<file path="src/rtl/bus_pkg.sv">
`default_nettype none
// ============================================================================
//  Package     : bus_pkg
//  Description : Shared bus defaults and a constant clog2 helper used by the
//                bus blocks.
//  Revision    : 1.0  initial release
// ============================================================================
package bus_pkg;

    localparam int c_word_default = 16;
    localparam int c_n_default    = 9;

    // Ceiling log2; clog2(1) = 0, clog2(9) = 4.
    function automatic int clog2(input int value);
        int result;
        result = 0;
        for (int v = value - 1; v > 0; v = v >> 1) begin
            result = result + 1;
        end
        return result;
    endfunction

endpackage
`default_nettype wire

</file>
<file path="src/rtl/rr_arbiter.sv">
`default_nettype none
// ============================================================================
//  Module      : rr_arbiter
//  Description : Combinational round-robin search. Starts at the index after
//                the pointer, ascends and wraps N-1 -> 0; one-hot winner.
//  Revision    : 1.0  initial release
// ============================================================================
module rr_arbiter
    import bus_pkg::*;
#(
    parameter int N  = c_n_default,
    parameter int PW = clog2(N)
) (
    input  logic [N-1:0]  req,
    input  logic [PW-1:0] pointer,
    output logic [N-1:0]  winner
);

    // One extra bit so pointer + offset (at most 2N-1) cannot overflow.
    logic [PW:0]   w_sum;
    logic [PW-1:0] w_idx;
    logic          w_found;

    always_comb begin
        winner  = '0;
        w_found = 1'b0;
        w_sum   = '0;
        w_idx   = '0;
        for (int off = 1; off <= N; off++) begin
            w_sum = {1'b0, pointer} + (PW+1)'(off);
            if (w_sum >= (PW+1)'(N)) begin
                w_sum = w_sum - (PW+1)'(N);
            end
            w_idx = w_sum[PW-1:0];
            if (!w_found && req[w_idx]) begin
                winner[w_idx] = 1'b1;
                w_found       = 1'b1;
            end
        end
    end

endmodule
`default_nettype wire

</file>
<file path="src/rtl/bus_arb_mux.sv">
`default_nettype none
// ============================================================================
//  Module      : bus_arb_mux
//  Description : N-source round-robin bus arbiter with registered one-hot
//                grant and combinational data mux. Optional grant locking is
//                enabled by defining BUS_ARB_LOCK_EN.
//  Revision    : 1.0  initial release
// ============================================================================
module bus_arb_mux
    import bus_pkg::*;
#(
    parameter int WORD     = c_word_default,
    parameter int N        = c_n_default,
    parameter int MAX_LOCK = 8
) (
    input  logic              clock,
    input  logic              reset,
    input  logic [N-1:0]      req,
    input  logic [N-1:0]      lock,
    input  logic [WORD*N-1:0] src,
    output logic [N-1:0]      grant,
    output logic [WORD-1:0]   bus,
    output logic              bus_valid
);

    localparam int c_pw = clog2(N);

    logic [N-1:0]    r_grant;
    logic [c_pw-1:0] r_ptr;
    logic [N-1:0]    w_winner;
    logic [c_pw-1:0] w_win_idx;
    logic            w_hold;
    logic [WORD-1:0] w_bus;

    // The pointer holds the last winner, so the current owner is naturally
    // lowest priority whenever arbitration runs.
    rr_arbiter #(
        .N  (N),
        .PW (c_pw)
    ) u_rr_arbiter (
        .req     (req),
        .pointer (r_ptr),
        .winner  (w_winner)
    );

`ifdef BUS_ARB_LOCK_EN
    localparam int              c_cw       = clog2(MAX_LOCK + 1);
    localparam logic [c_cw-1:0] c_max_lock = c_cw'(MAX_LOCK);

    logic [c_cw-1:0] r_lock_cnt;

    // Grant is one-hot, so this picks out req/lock of the owner only.
    assign w_hold = (|(r_grant & req & lock)) && (r_lock_cnt < c_max_lock);

    always_ff @(posedge clock) begin
        if (reset) begin
            r_lock_cnt <= '0;
        end else if (w_hold) begin
            r_lock_cnt <= r_lock_cnt + c_cw'(1);
        end else begin
            r_lock_cnt <= '0;
        end
    end
`else
    localparam int c_max_lock_unused = MAX_LOCK;

    // Lock port is kept for pin compatibility but has no effect here.
    logic w_lock_unused;
    assign w_lock_unused = ^lock;
    assign w_hold        = 1'b0;
`endif

    always_comb begin
        w_win_idx = '0;
        for (int i = 0; i < N; i++) begin
            if (w_winner[i]) begin
                w_win_idx = c_pw'(i);
            end
        end
    end

    // Pointer resets to N-1 so the first search begins at source 0.
    always_ff @(posedge clock) begin
        if (reset) begin
            r_grant <= '0;
            r_ptr   <= c_pw'(N - 1);
        end else if (!w_hold) begin
            r_grant <= w_winner;
            if (|w_winner) begin
                r_ptr <= w_win_idx;
            end
        end
    end

    always_comb begin
        w_bus = '0;
        for (int i = 0; i < N; i++) begin
            if (r_grant[i]) begin
                w_bus = w_bus | src[i*WORD +: WORD];
            end
        end
    end

    assign grant     = r_grant;
    assign bus       = w_bus;
    assign bus_valid = |r_grant;

endmodule
`default_nettype wire

</file>
<file path="config.mk">
export PLATFORM = asap7
export DESIGN_NAME = bus_arb_mux
export DESIGN_NICKNAME = d
export VERILOG_FILES = /design/src/rtl/bus_pkg.sv /design/src/rtl/rr_arbiter.sv /design/src/rtl/bus_arb_mux.sv
export SDC_FILE = /design/constraint.sdc
export NUM_CORES = 1
export LEC_CHECK = 0
export ABC_AREA = 0
export ABC_CLOCK_PERIOD_IN_PS = 970
export BUFFER_PORTS_ARGS = -buffer_cell BUFx2_ASAP7_75t_R
export CORE_UTILIZATION = 42
export CORNER = TC
export CTS_BUF_LIST = BUFx2_ASAP7_75t_R BUFx4_ASAP7_75t_R BUFx8_ASAP7_75t_R
export DETAILED_ROUTE_END_ITERATION = 8
export HOLD_SLACK_MARGIN = 3.0
export PLACE_DENSITY = 0.72
export SLEW_MARGIN = 20
export SYNTH_ARGS = -nofsm -noshare
export SYNTH_HDL_FRONTEND = slang
export SYNTH_HIERARCHICAL = 1
export SYNTH_MINIMUM_KEEP_SIZE = 0
export SYNTH_SLANG_ARGS = --single-unit
</file>
<file path="constraint.sdc">
# times in ps, capacitances in fF
create_clock -name clock -period 970 [get_ports clock]
set_clock_uncertainty 20 [all_clocks]
set_input_delay 48.5 -clock clock [delete_from_list [all_inputs] [get_ports clock]]
set_output_delay 48.5 -clock clock [all_outputs]
set_load 2 [all_outputs]
</file>
==> run_results.csv, run 1 <==
group,metric,value,unit
synth,syn_inst,482,
global_routing,grt_first_pass_wirelength,2860,um
route,vias_per_cell,8.68,
power,finalPower,467,uW
sta,hold_viol_final,0,
cells_and_area,antenna_cells,0,
die,coreArea,135,um^2
setup_path,cp-end-kind,"flop",
setup_path,critPathSlowestCell,"INVx1",
synth,ys_types,49,
synth,synthFlopType,"DFFHQNx1",
global_routing,grt_util_all_layers,11.5,%
die,die_y,13.7,um
clock_network,htreeDepth,1,
global_routing,grt_max_degree,58,
setup_path,cp_top_family,"simple AND/OR/NAND/NOR gates",
sta,tightest_slew,179,ps
setup_path,worstPathRequired,996,ps
setup_path,crit_type,"flop to flop",
global_routing,grt_pass1_vias,5483,
synth,synth_area,57.4,um^2
worst_hold_path,holdPathStages,3,
route,drtIter0Drc,245,
clock_network,cts_tree,"done",
clock_network,clockBufferDepth,2,
clock_network,cts.sinks,13,
worst_hold_path,holdPathEnd,"r_ptr[3]",
sta,fmax,1.41,GHz
route,drc,0,
die,ios,190,
synth,synth_area_leader_cell,"AO221x1",
sta,slew_headroom,44.0,%
setup_path,cp_common_cell,"AND2x2",
placement,io_buffers,180,
cells_and_area,fin_util,50.5,%
route,drt_wl_total,1870,um
setup_path,crit_chain,"INVx1 -> BUFx3 -> NOR2x2 -> AND2x2 -> AO222x2 -> OA31x2 -> AND2x2 -> AND5x2 -> AND2x2 -> AO221x1 -> OR3x2 -> OR4x1 -> OR2x2 -> OA21x2 -> OA21x2",
synth,yosys_warnings,33,
setup_path,r2r_start,"r_ptr[1]",
power,vdd_drop_max,0.00203,V
setup_path,startpoint_type,"flop",
power,power_leakage,58.8,nW
route,drtPass1Iterations,4,
run_status,status,"finished clean",
clock_network,clk_pin_slew,16,ps
sta,min_period_over_period,73.1,%
synth,mappedNetlistNets,646,
clock_network,clockRootBuffer,"BUFx4",
setup_path,reg2reg_slack,261,ps
die,die_area,187,um^2
route,wl_per_cell,2.63,um
placement,dp_hpwl,1470,um
die,fp.dieW,13.7,um
worst_hold_path,min_from,"reset",
setup_path,critical_path.max_fanout,24,
route,antenna_left,0,
setup_path,max_stage_delay,72,ps
setup_path,worstPathArrival,735,ps
sta,drv_slew,0,
worst_hold_path,hold_class,"input port to flop",
synth,netlist_top_cells_area,"AO221x1 8.1%, AO22x1 8.0%, DFFHQNx1 6.6%, AO222x2 6.4%, AND2x2 5.8%",
synth,yosysSeqAreaShare,6.60,%
cells_and_area,drive_gt1_share,54.2,%
cells_and_area,nets,790,
sta,rsz0062_at_grt,"no",
sta,setup_tns,0,ps
power,power_density,6820,nW/um^2
synth,async_flop_share,0,%
sta,timing.hold.ws,12.8,ps
clock_network,numCtsBuffers,3,
placement,place_area,68.1,um^2
route,vias,6169,
cells_and_area,area_delta_synth_final,19.2,%
sta,period_needed,709,ps
flow_run,cap_violations,0,
clock_network,ctsHoldBuffers,0,
setup_path,path_buf_inv,2,
cells_and_area,final_area,68.4,um^2
synth,ys_ff_latch,13,
setup_path,r2r_cells,15,
die,rows,43,
clock_network,post_cts_resized,0,
placement,gp_congestion,0.633,
clock_network,clk_latency,48,ps
setup_path,reg2reg_to,"r_ptr[0]",
global_routing,grt_overflow,0,
synth,syn-mean-instance-area,0.119,um^2
die,start_util,42.4,%
synth,synth_top_cell_area_share,8.13,%
sta,setup_violations,0,
clock_network,post-cts-setup-buffers,0,
[power breakdown]
group	switching [mW]	total, mW	internal, mW
clock	0.00465	0.0112	0.00656
combinational	0.227	0.425	0.198
sequential	0.00362	0.0307	0.0271
[synth_stat cells, types with 2 or more instances]
cell type and n:
AND2x2 38, AND3x1 30, AND4x1 13, AND5x1 2, AND5x2 2, AO211x2 2, AO21x1 18, AO221x1 32
AO222x2 21, AO22x1 35, AO31x2 3, AO32x1 12, AOI211x1 3, AOI21x1 3, AOI221x1 9, BUFx12f 5
BUFx2 12, BUFx3 15, BUFx4f 4, BUFx6f 10, DFFHQNx1 13, INVx1 25, INVx2 5, INVx3 3
NAND2x1 17, NAND2x2 5, NAND3x2 2, NOR2x1 17, NOR2x2 2, NOR3x1 2, OA211x2 14, OA21x2 17
OA222x2 4, OA22x2 2, OA31x2 3, OA33x2 5, OAI21x1 9, OAI22x1 2, OR2x2 11, OR3x1 33
OR3x2 2, OR4x1 10, XNOR2x2 4
[cell usage in the layout (no fill, tap or decap), drive strengths merged, types with 3 or more instances in the layout]
| master | count |
|---|---|
| AO32 | 12 |
| OA21 | 17 |
| NAND3 | 3 |
| INV | 33 |
| NOR3 | 3 |
| AND3 | 30 |
| AND2 | 38 |
| OR2 | 11 |
| AO31 | 3 |
| AO222 | 21 |
| OA31 | 3 |
| AND4 | 13 |
| AOI21 | 3 |
| BUF | 189 |
| OR4 | 10 |
| NAND2 | 22 |
| OAI21 | 9 |
| OR3 | 35 |
| OA222 | 4 |
| AO221 | 32 |
| AOI221 | 9 |
| AOI211 | 3 |
| AO21 | 19 |
| XNOR2 | 4 |
| OA33 | 5 |
| OA211 | 14 |
| DFFHQN | 13 |
| AND5 | 4 |
| NOR2 | 19 |
| AO22 | 35 |
[stage by stage]
| stage | instances | worst slack, ps |
|---|---|---|
| after global routing | 711 | 246 |
| after global placement | 707 | 273 |
| after detailed placement | 707 | 272 |
| final | 711 | 261 |
| after floorplan | 482 | 426 |
| after CTS | 711 | 271 |
[area by class of cell]
type                       count  area, um^2
sequential                    13        3.79
fill                         745        67.0
tap                           86        2.51
timing repair buffer         185        13.6
multi-input combinational    390        46.6
clock buffer                   4       0.379
inverter                      33        1.62
[registers in the layout, indices dropped and copies added (netlist names)]
signal	flops
r_ptr	4
grant	9
[cell families after synthesis]
kind of cell              count (synthesis)  synth area share (%)
buffers and inverters                    79                  12.2
xor gates and xnor gates                  5                  1.40
DFF                                      13                  6.60
AOI/OAI and AO/OA                       197                  47.5
and+or+nand+nor                         188                  32.3
[worst max-delay path by stage]
| stage | start | to | depth (start not counted) |
|---|---|---|---|
| 6_report | r_ptr[1] | r_ptr[0] | 15 |
| 5_1_grt | r_ptr[1] | r_ptr[0] | 15 |
| 4_1_cts | r_ptr[1] | r_ptr[0] | 15 |
| 3_5_place_dp | r_ptr[1] | r_ptr[1] | 15 |
| 3_3_place_gp | r_ptr[1] | r_ptr[0] | 14 |
| 2_1_floorplan | r_ptr[1] | r_ptr[1] | 15 |
[tightest hold or removal path: stages]
cell and delay, ps:
BUFx2 17, NOR2x1 18, OAI21x1 11
[routing by layer]
| metal | GRT usage, % | vias to the layer above | wire, um |
|---|---|---|---|
| M7 | 0 | - | 0 |
| M6 | 0 | 0 | 0 |
| M5 | 4.17 | 0 | 128 |
| M4 | 3.12 | 150 | 253 |
| M3 | 23.0 | 605 | 879 |
| M2 | 25.3 | 3174 | 609 |
| M1 | - | 2240 | - |
No activity file was read; power rests on OpenSTA's default activity.
==> inputs of run 2 (changes only) <==
--- a/config.mk
+++ b/config.mk
@@ -6,14 +6,14 @@
 export NUM_CORES = 1
 export LEC_CHECK = 0
 export ABC_AREA = 0
-export ABC_CLOCK_PERIOD_IN_PS = 970
+export ABC_CLOCK_PERIOD_IN_PS = 570
 export BUFFER_PORTS_ARGS = -buffer_cell BUFx2_ASAP7_75t_R
 export CORE_UTILIZATION = 42
 export CORNER = TC
 export CTS_BUF_LIST = BUFx2_ASAP7_75t_R BUFx4_ASAP7_75t_R BUFx8_ASAP7_75t_R
 export DETAILED_ROUTE_END_ITERATION = 8
 export HOLD_SLACK_MARGIN = 3.0
-export PLACE_DENSITY = 0.72
+export PLACE_DENSITY = 0.74
 export SLEW_MARGIN = 20
 export SYNTH_ARGS = -nofsm -noshare
 export SYNTH_HDL_FRONTEND = slang
==> constraint.sdc (replaced) <==
# times in ps, capacitances in fF
create_clock -name clock -period 570 [get_ports clock]
set_clock_uncertainty 20 [all_clocks]
set_input_delay 28.5 -clock clock [delete_from_list [all_inputs] [get_ports clock]]
set_output_delay 28.5 -clock clock [all_outputs]
set_load 2 [all_outputs]
==> run_results.csv, run 2 (synthesis results as in run 1) <==
group,metric,value,unit
route,vias_per_cell,8.38,
die,die_y,13.7,um
clock_network,htreeDepth,1,
cells_and_area,final_common_cell,"BUFx2",
setup_path,critical_path.max_fanout,17,
placement,dp_hpwl,1600,um
global_routing,grt_util_all_layers,12.1,%
clock_network,clk_pin_slew,16,ps
die,ios,190,
die,rows,43,
global_routing,grt_overflow,0,
sta,min_period_over_period,98.2,%
route,vias,6472,
route,drc,0,
cells_and_area,antenna_cells,0,
power,power_leakage,69.9,nW
route,antenna_left,0,
placement,io_buffers,180,
setup_path,cp-end-kind,"flop",
clock_network,clockBufferDepth,2,
placement,gp_congestion,0.661,
setup_path,crit_type,"flop to flop",
clock_network,clockRootBuffer,"BUFx4",
setup_path,startpoint_type,"flop",
clock_network,cts.sinks,13,
flow_run,cap_violations,0,
die,start_util,42.4,%
clock_network,clk_latency,48,ps
route,drt_wl_total,1980,um
cells_and_area,layout_common_cells,"183 x BUFx2, 53 x BUFx3, 36 x AND2x2, 35 x AO22x1, 33 x OR3x1",
route,drtPass1Iterations,6,
cells_and_area,drive_gt1_share,58.6,%
global_routing,grt_first_pass_wirelength,3000,um
setup_path,worstPathArrival,586,ps
cells_and_area,largest_register_ffs,9,
power,finalPower,893,uW
sta,setup_tns,0,ps
sta,fmax,1.79,GHz
die,fp.dieW,13.7,um
route,drtIter0Drc,258,
cells_and_area,area_delta_synth_final,30.3,%
route,wl_per_cell,2.57,um
sta,slew_headroom,63.7,%
clock_network,numCtsBuffers,3,
die,die_area,187,um^2
sta,hold_viol_final,0,
worst_hold_path,hold_class,"input port to flop",
global_routing,grt_pass1_vias,5663,
setup_path,worstPathRequired,596,ps
global_routing,grt_max_degree,20,
sta,tightest_slew,116,ps
power,power_density,11900,nW/um^2
clock_network,cts_tree,"done",
sta,drv_slew,0,
sta,period_needed,560,ps
power,vdd_drop_max,0.00330,V
placement,place_area,72.5,um^2
cells_and_area,nets,851,
sta,setup_violations,0,
run_status,status,"finished clean",
cells_and_area,final_area,74.8,um^2
die,coreArea,135,um^2
==> run 2: changes by cell type in the layout (fill, tap and decap cells not counted), sizes merged <==
cell,change
AND5,+1
BUF,+60
==> run 2: path summary, 6_finish.rpt <==
check                 from  endpoint  slack [ps]  cells past startpoint
hold / removal       reset  r_ptr[3]          10                      4
hold reg to reg   r_ptr[3]  r_ptr[3]          48                      2
setup / recovery  r_ptr[0]  r_ptr[0]          10                     16
setup reg to reg  r_ptr[0]  r_ptr[0]          10                     16
==> run 2: critical path, cell delays in order (launching register included) <==
cell,delay [ps]
DFFHQNx1,57
INVx3,21
BUFx6f,30
NOR2x1,18
AO21x1,25
OA211x2,31
OA33x2,41
AO21x2,38
AND5x2,38
BUFx3,27
AND2x2,22
AO32x1,30
OR3x1,37
OR4x1,39
OR2x2,33
OA21x2,27
OA21x2,16
==> run 2: cell type report <==
| cell class | instances | area (um^2) |
|---|---|---|
| Multi-Input combinational cell | 391 | 46.9 |
| Sequential cell | 13 | 3.79 |
| Fill cell | 697 | 60.6 |
| Clock buffer | 4 | 0.379 |
| Timing Repair Buffer | 245 | 19.4 |
| Tap cell | 86 | 2.51 |
| Inverter | 33 | 1.81 |
==> run 2: what timing repair did <==
item,4_1_cts,5_1_grt
endpoints found under the setup margin,2,2
endpoints found under the hold margin,5,0
pin swaps,1,6
gates cloned,1,1
setup buffers,1,11
resized for setup,1,19
hold buffers,1,0
==> run 2: stage by stage <==
stage / setup slack, ps / util, % / hold WS [ps] / std cells
after floorplan: 26.4 / - / 21.6 / 482
after global placement: 1.15 / 53.5 / 32.9 / 753
after detailed placement: -2.44 / 53.5 / 32.9 / 753
after CTS: 0.564 / 54.0 / 9.55 / 760
after global routing: -0.0260 / 55.2 / 10.3 / 772
final: 9.98 / 55.2 / 9.76 / 772
==> run 2: routing by layer <==
metal	vias to the layer above	routed length [um]	GRT usage [%]
M2	3280	635	26.2
M5	0	121	3.91
M7	-	0	0
M3	696	944	25.0
M4	131	282	3.39
M1	2365	-	-
M6	0	0	0
==> run 2: power breakdown <==
part	switching, mW	leakage [nW]	internal, mW
registers	0.00605	2.89	0.0462
logic	0.415	66.5	0.407
clock network	0.00783	0.426	0.0112
==> inputs of run 3 (changes only) <==
--- a/config.mk
+++ b/config.mk
@@ -17,6 +17,4 @@
 export SLEW_MARGIN = 20
 export SYNTH_ARGS = -nofsm -noshare
 export SYNTH_HDL_FRONTEND = slang
-export SYNTH_HIERARCHICAL = 1
-export SYNTH_MINIMUM_KEEP_SIZE = 0
 export SYNTH_SLANG_ARGS = --single-unit
==> run_results.csv, run 3 <==
group,metric,value,unit
cells_and_area,nets,833,
die,fp.dieW,13.7,um
setup_path,cp-endpoint,"r_ptr[1]",
synth,synth.most_common_cell,"AND2x2",
cells_and_area,largest_register_ffs,9,
placement,place_area,70.4,um^2
synth,ys_ff_latch,13,
worst_hold_path,hold_class,"input port to flop",
route,drtPass1Iterations,4,
route,drt_wl_total,1960,um
setup_path,max_stage_delay,85,ps
setup_path,critPathSlowestCell,"DFFHQNx2",
route,vias,6594,
route,wl_per_cell,2.61,um
synth,yosysSeqAreaShare,6.61,%
clock_network,clockRootBuffer,"BUFx4",
setup_path,worstSetupStartpoint,"r_ptr[0]",
cells_and_area,final_area,70.9,um^2
sta,slew_headroom,58.4,%
clock_network,clk_latency,49,ps
cells_and_area,antenna_cells,0,
sta,drv_slew,0,
die,die_area,187,um^2
clock_network,numCtsBuffers,3,
sta,period_needed,556,ps
setup_path,r2r_start,"r_ptr[0]",
route,drc,0,
global_routing,grt_util_all_layers,12.1,%
cells_and_area,area_delta_synth_final,23.8,%
power,power_density,11500,nW/um^2
die,coreArea,132,um^2
sta,setup_tns,0,ps
clock_network,post-cts-setup-buffers,0,
global_routing,grt_pass1_vias,5870,
die,die_y,13.7,um
clock_network,clockBufferDepth,2,
placement,io_buffers,180,
cells_and_area,fin_util,53.9,%
cells_and_area,drive_gt1_share,50.7,%
flow_run,cap_violations,0,
sta,min_period_over_period,97.6,%
die,rows,42,
setup_path,startpoint_type,"flop",
global_routing,grt_first_pass_wirelength,3050,um
clock_network,clk_pin_slew,17,ps
clock_network,cts_tree,"done",
synth,synth_area,57.3,um^2
synth,syn_inst,515,
synth,syn-mean-instance-area,0.111,um^2
placement,gp_congestion,0.650,
synth,async_flop_share,0,%
die,start_util,43.5,%
synth,synth_commonest_cells,"49 x AND2x2, 44 x AO22x1, 43 x AND3x1",
synth,synth_area_leader_cell,"AO22x1",
synth,netlist_top_cells_area,"AO22x1 10%, AND2x2 7.5%, DFFHQNx1 6.6%, AND3x1 6.6%, AO222x2 5.8%",
setup_path,crit_chain,"BUFx6f -> BUFx3 -> OR3x1 -> OA211x2 -> AND3x1 -> OR3x1 -> OR2x2 -> OR4x2 -> OA211x2 -> AND5x1 -> AND4x2 -> AO32x1",
route,antenna_left,0,
setup_path,r2r_cells,12,
synth,synth_top_cell_area_share,10.1,%
sta,fmax,1.80,GHz
setup_path,crit_type,"flop to flop",
power,power_leakage,63.7,nW
route,vias_per_cell,8.77,
setup_path,reg2reg_to,"r_ptr[1]",
global_routing,grt_overflow,0,
cells_and_area,final_common_cell,"BUFx2",
synth,synthFlopType,"DFFHQNx1",
setup_path,reg2reg_slack,14,ps
route,drtIter0Drc,225,
setup_path,worstPathRequired,596,ps
sta,hold_viol_final,0,
synth,ys_types,46,
synth,yosys_warnings,1,
synth,mappedNetlistNets,679,
setup_path,cp-end-kind,"flop",
clock_network,cts.sinks,13,
sta,rsz0062_at_grt,"no",
run_status,status,"finished clean",
power,vdd_drop_max,0.00311,V
setup_path,worstPathArrival,582,ps
sta,setup_violations,0,
clock_network,htreeDepth,1,
setup_path,critical_path.max_fanout,19,
die,ios,190,
cells_and_area,layout_common_cells,"183 x BUFx2, 49 x AND2x2, 44 x AO22x1, 43 x AND3x1",
global_routing,grt_max_degree,38,
placement,dp_hpwl,1540,um
sta,tightest_slew,133,ps
run 3: cell types whose count changed after synthesis, moves of 11 or more:
cell	previous run	this run
AO221x1	32	16
OR4x1	10	27
BUFx2	12	36
AND2x2	38	49
NAND2x1	17	31
AND3x1	30	43
run 3: how the worst min path moves through the flow:
| stage | startpoint | end | slack [ps] | depth (start not counted) |
|---|---|---|---|---|
| finish | reset | grant[0] | 11 | 4 |
| detailed placement | reset | grant[0] | 33 | 2 |
| global placement | reset | grant[0] | 33 | 2 |
| global route | reset | grant[0] | 12 | 4 |
| CTS | reset | grant[0] | 11 | 4 |
| floorplan | reset | grant[0] | 6 | 1 |
run 3: metrics by stage:
stage          hold WS [ps]  setup WS, ps  power (mW)  cells
6_report               10.7          13.9       0.816    752
5_1_grt                12.3          1.25       0.845    752
4_1_cts                10.5         0.454       0.808    752
3_5_place_dp           33.2          2.69       0.786    746
3_3_place_gp           32.6          10.2       0.778    746
2_1_floorplan          5.91          69.6       0.662    515
run 3: where the power goes:
| part | leakage, nW | internal (mW) | total (mW) | switching, mW |
|---|---|---|---|---|
| combinational | 60.4 | 0.349 | 0.741 | 0.392 |
| sequential | 2.95 | 0.0458 | 0.0557 | 0.00983 |
| clock | 0.426 | 0.0112 | 0.0197 | 0.00856 |
| total | 63.7 | 0.406 | 0.816 | 0.410 |
run 3: cells by family after synthesis:
logic type             after synthesis  synth area share (%)
AO/OA/AOI/OAI                      195                  45.5
AND/OR/NAND/NOR                    228                  37.5
buffers and inverters               76                  9.49
XOR/XNOR                             3                 0.839
flip-flops                          13                  6.61
run 3: layout make-up:
class / count / area, um^2
clock buffer: 4 / 0.379
inverter: 25 / 1.12
sequential: 13 / 3.81
tap: 84 / 2.45
multi-input combinational: 426 / 48.1
timing repair buffer: 200 / 15.1
fill: 707 / 60.7
run 3: what timing repair did:
action | 4_1_cts | 5_1_grt
setup endpoints to repair | 0 | 4
hold buffers | 2 | 0
endpoints found under the hold margin | 4 | 0
resized for setup | 0 | 3
run 3: layer usage:
metal,track usage [%],wire (um),vias up
M1,-,-,2358
M2,27.6,644,3361
M3,24.0,898,733
M4,2.37,287,142
M5,4.40,133,0
M6,0,0,0
M7,0,0,-
run 3: critical path: cells and delay by family (launching register included):
kind                   cells  cell delay, ps
buffers and inverters      2              72
DFF                        1              85
and+or+nand+nor            7             252
AOI/OAI and AO/OA          3             115
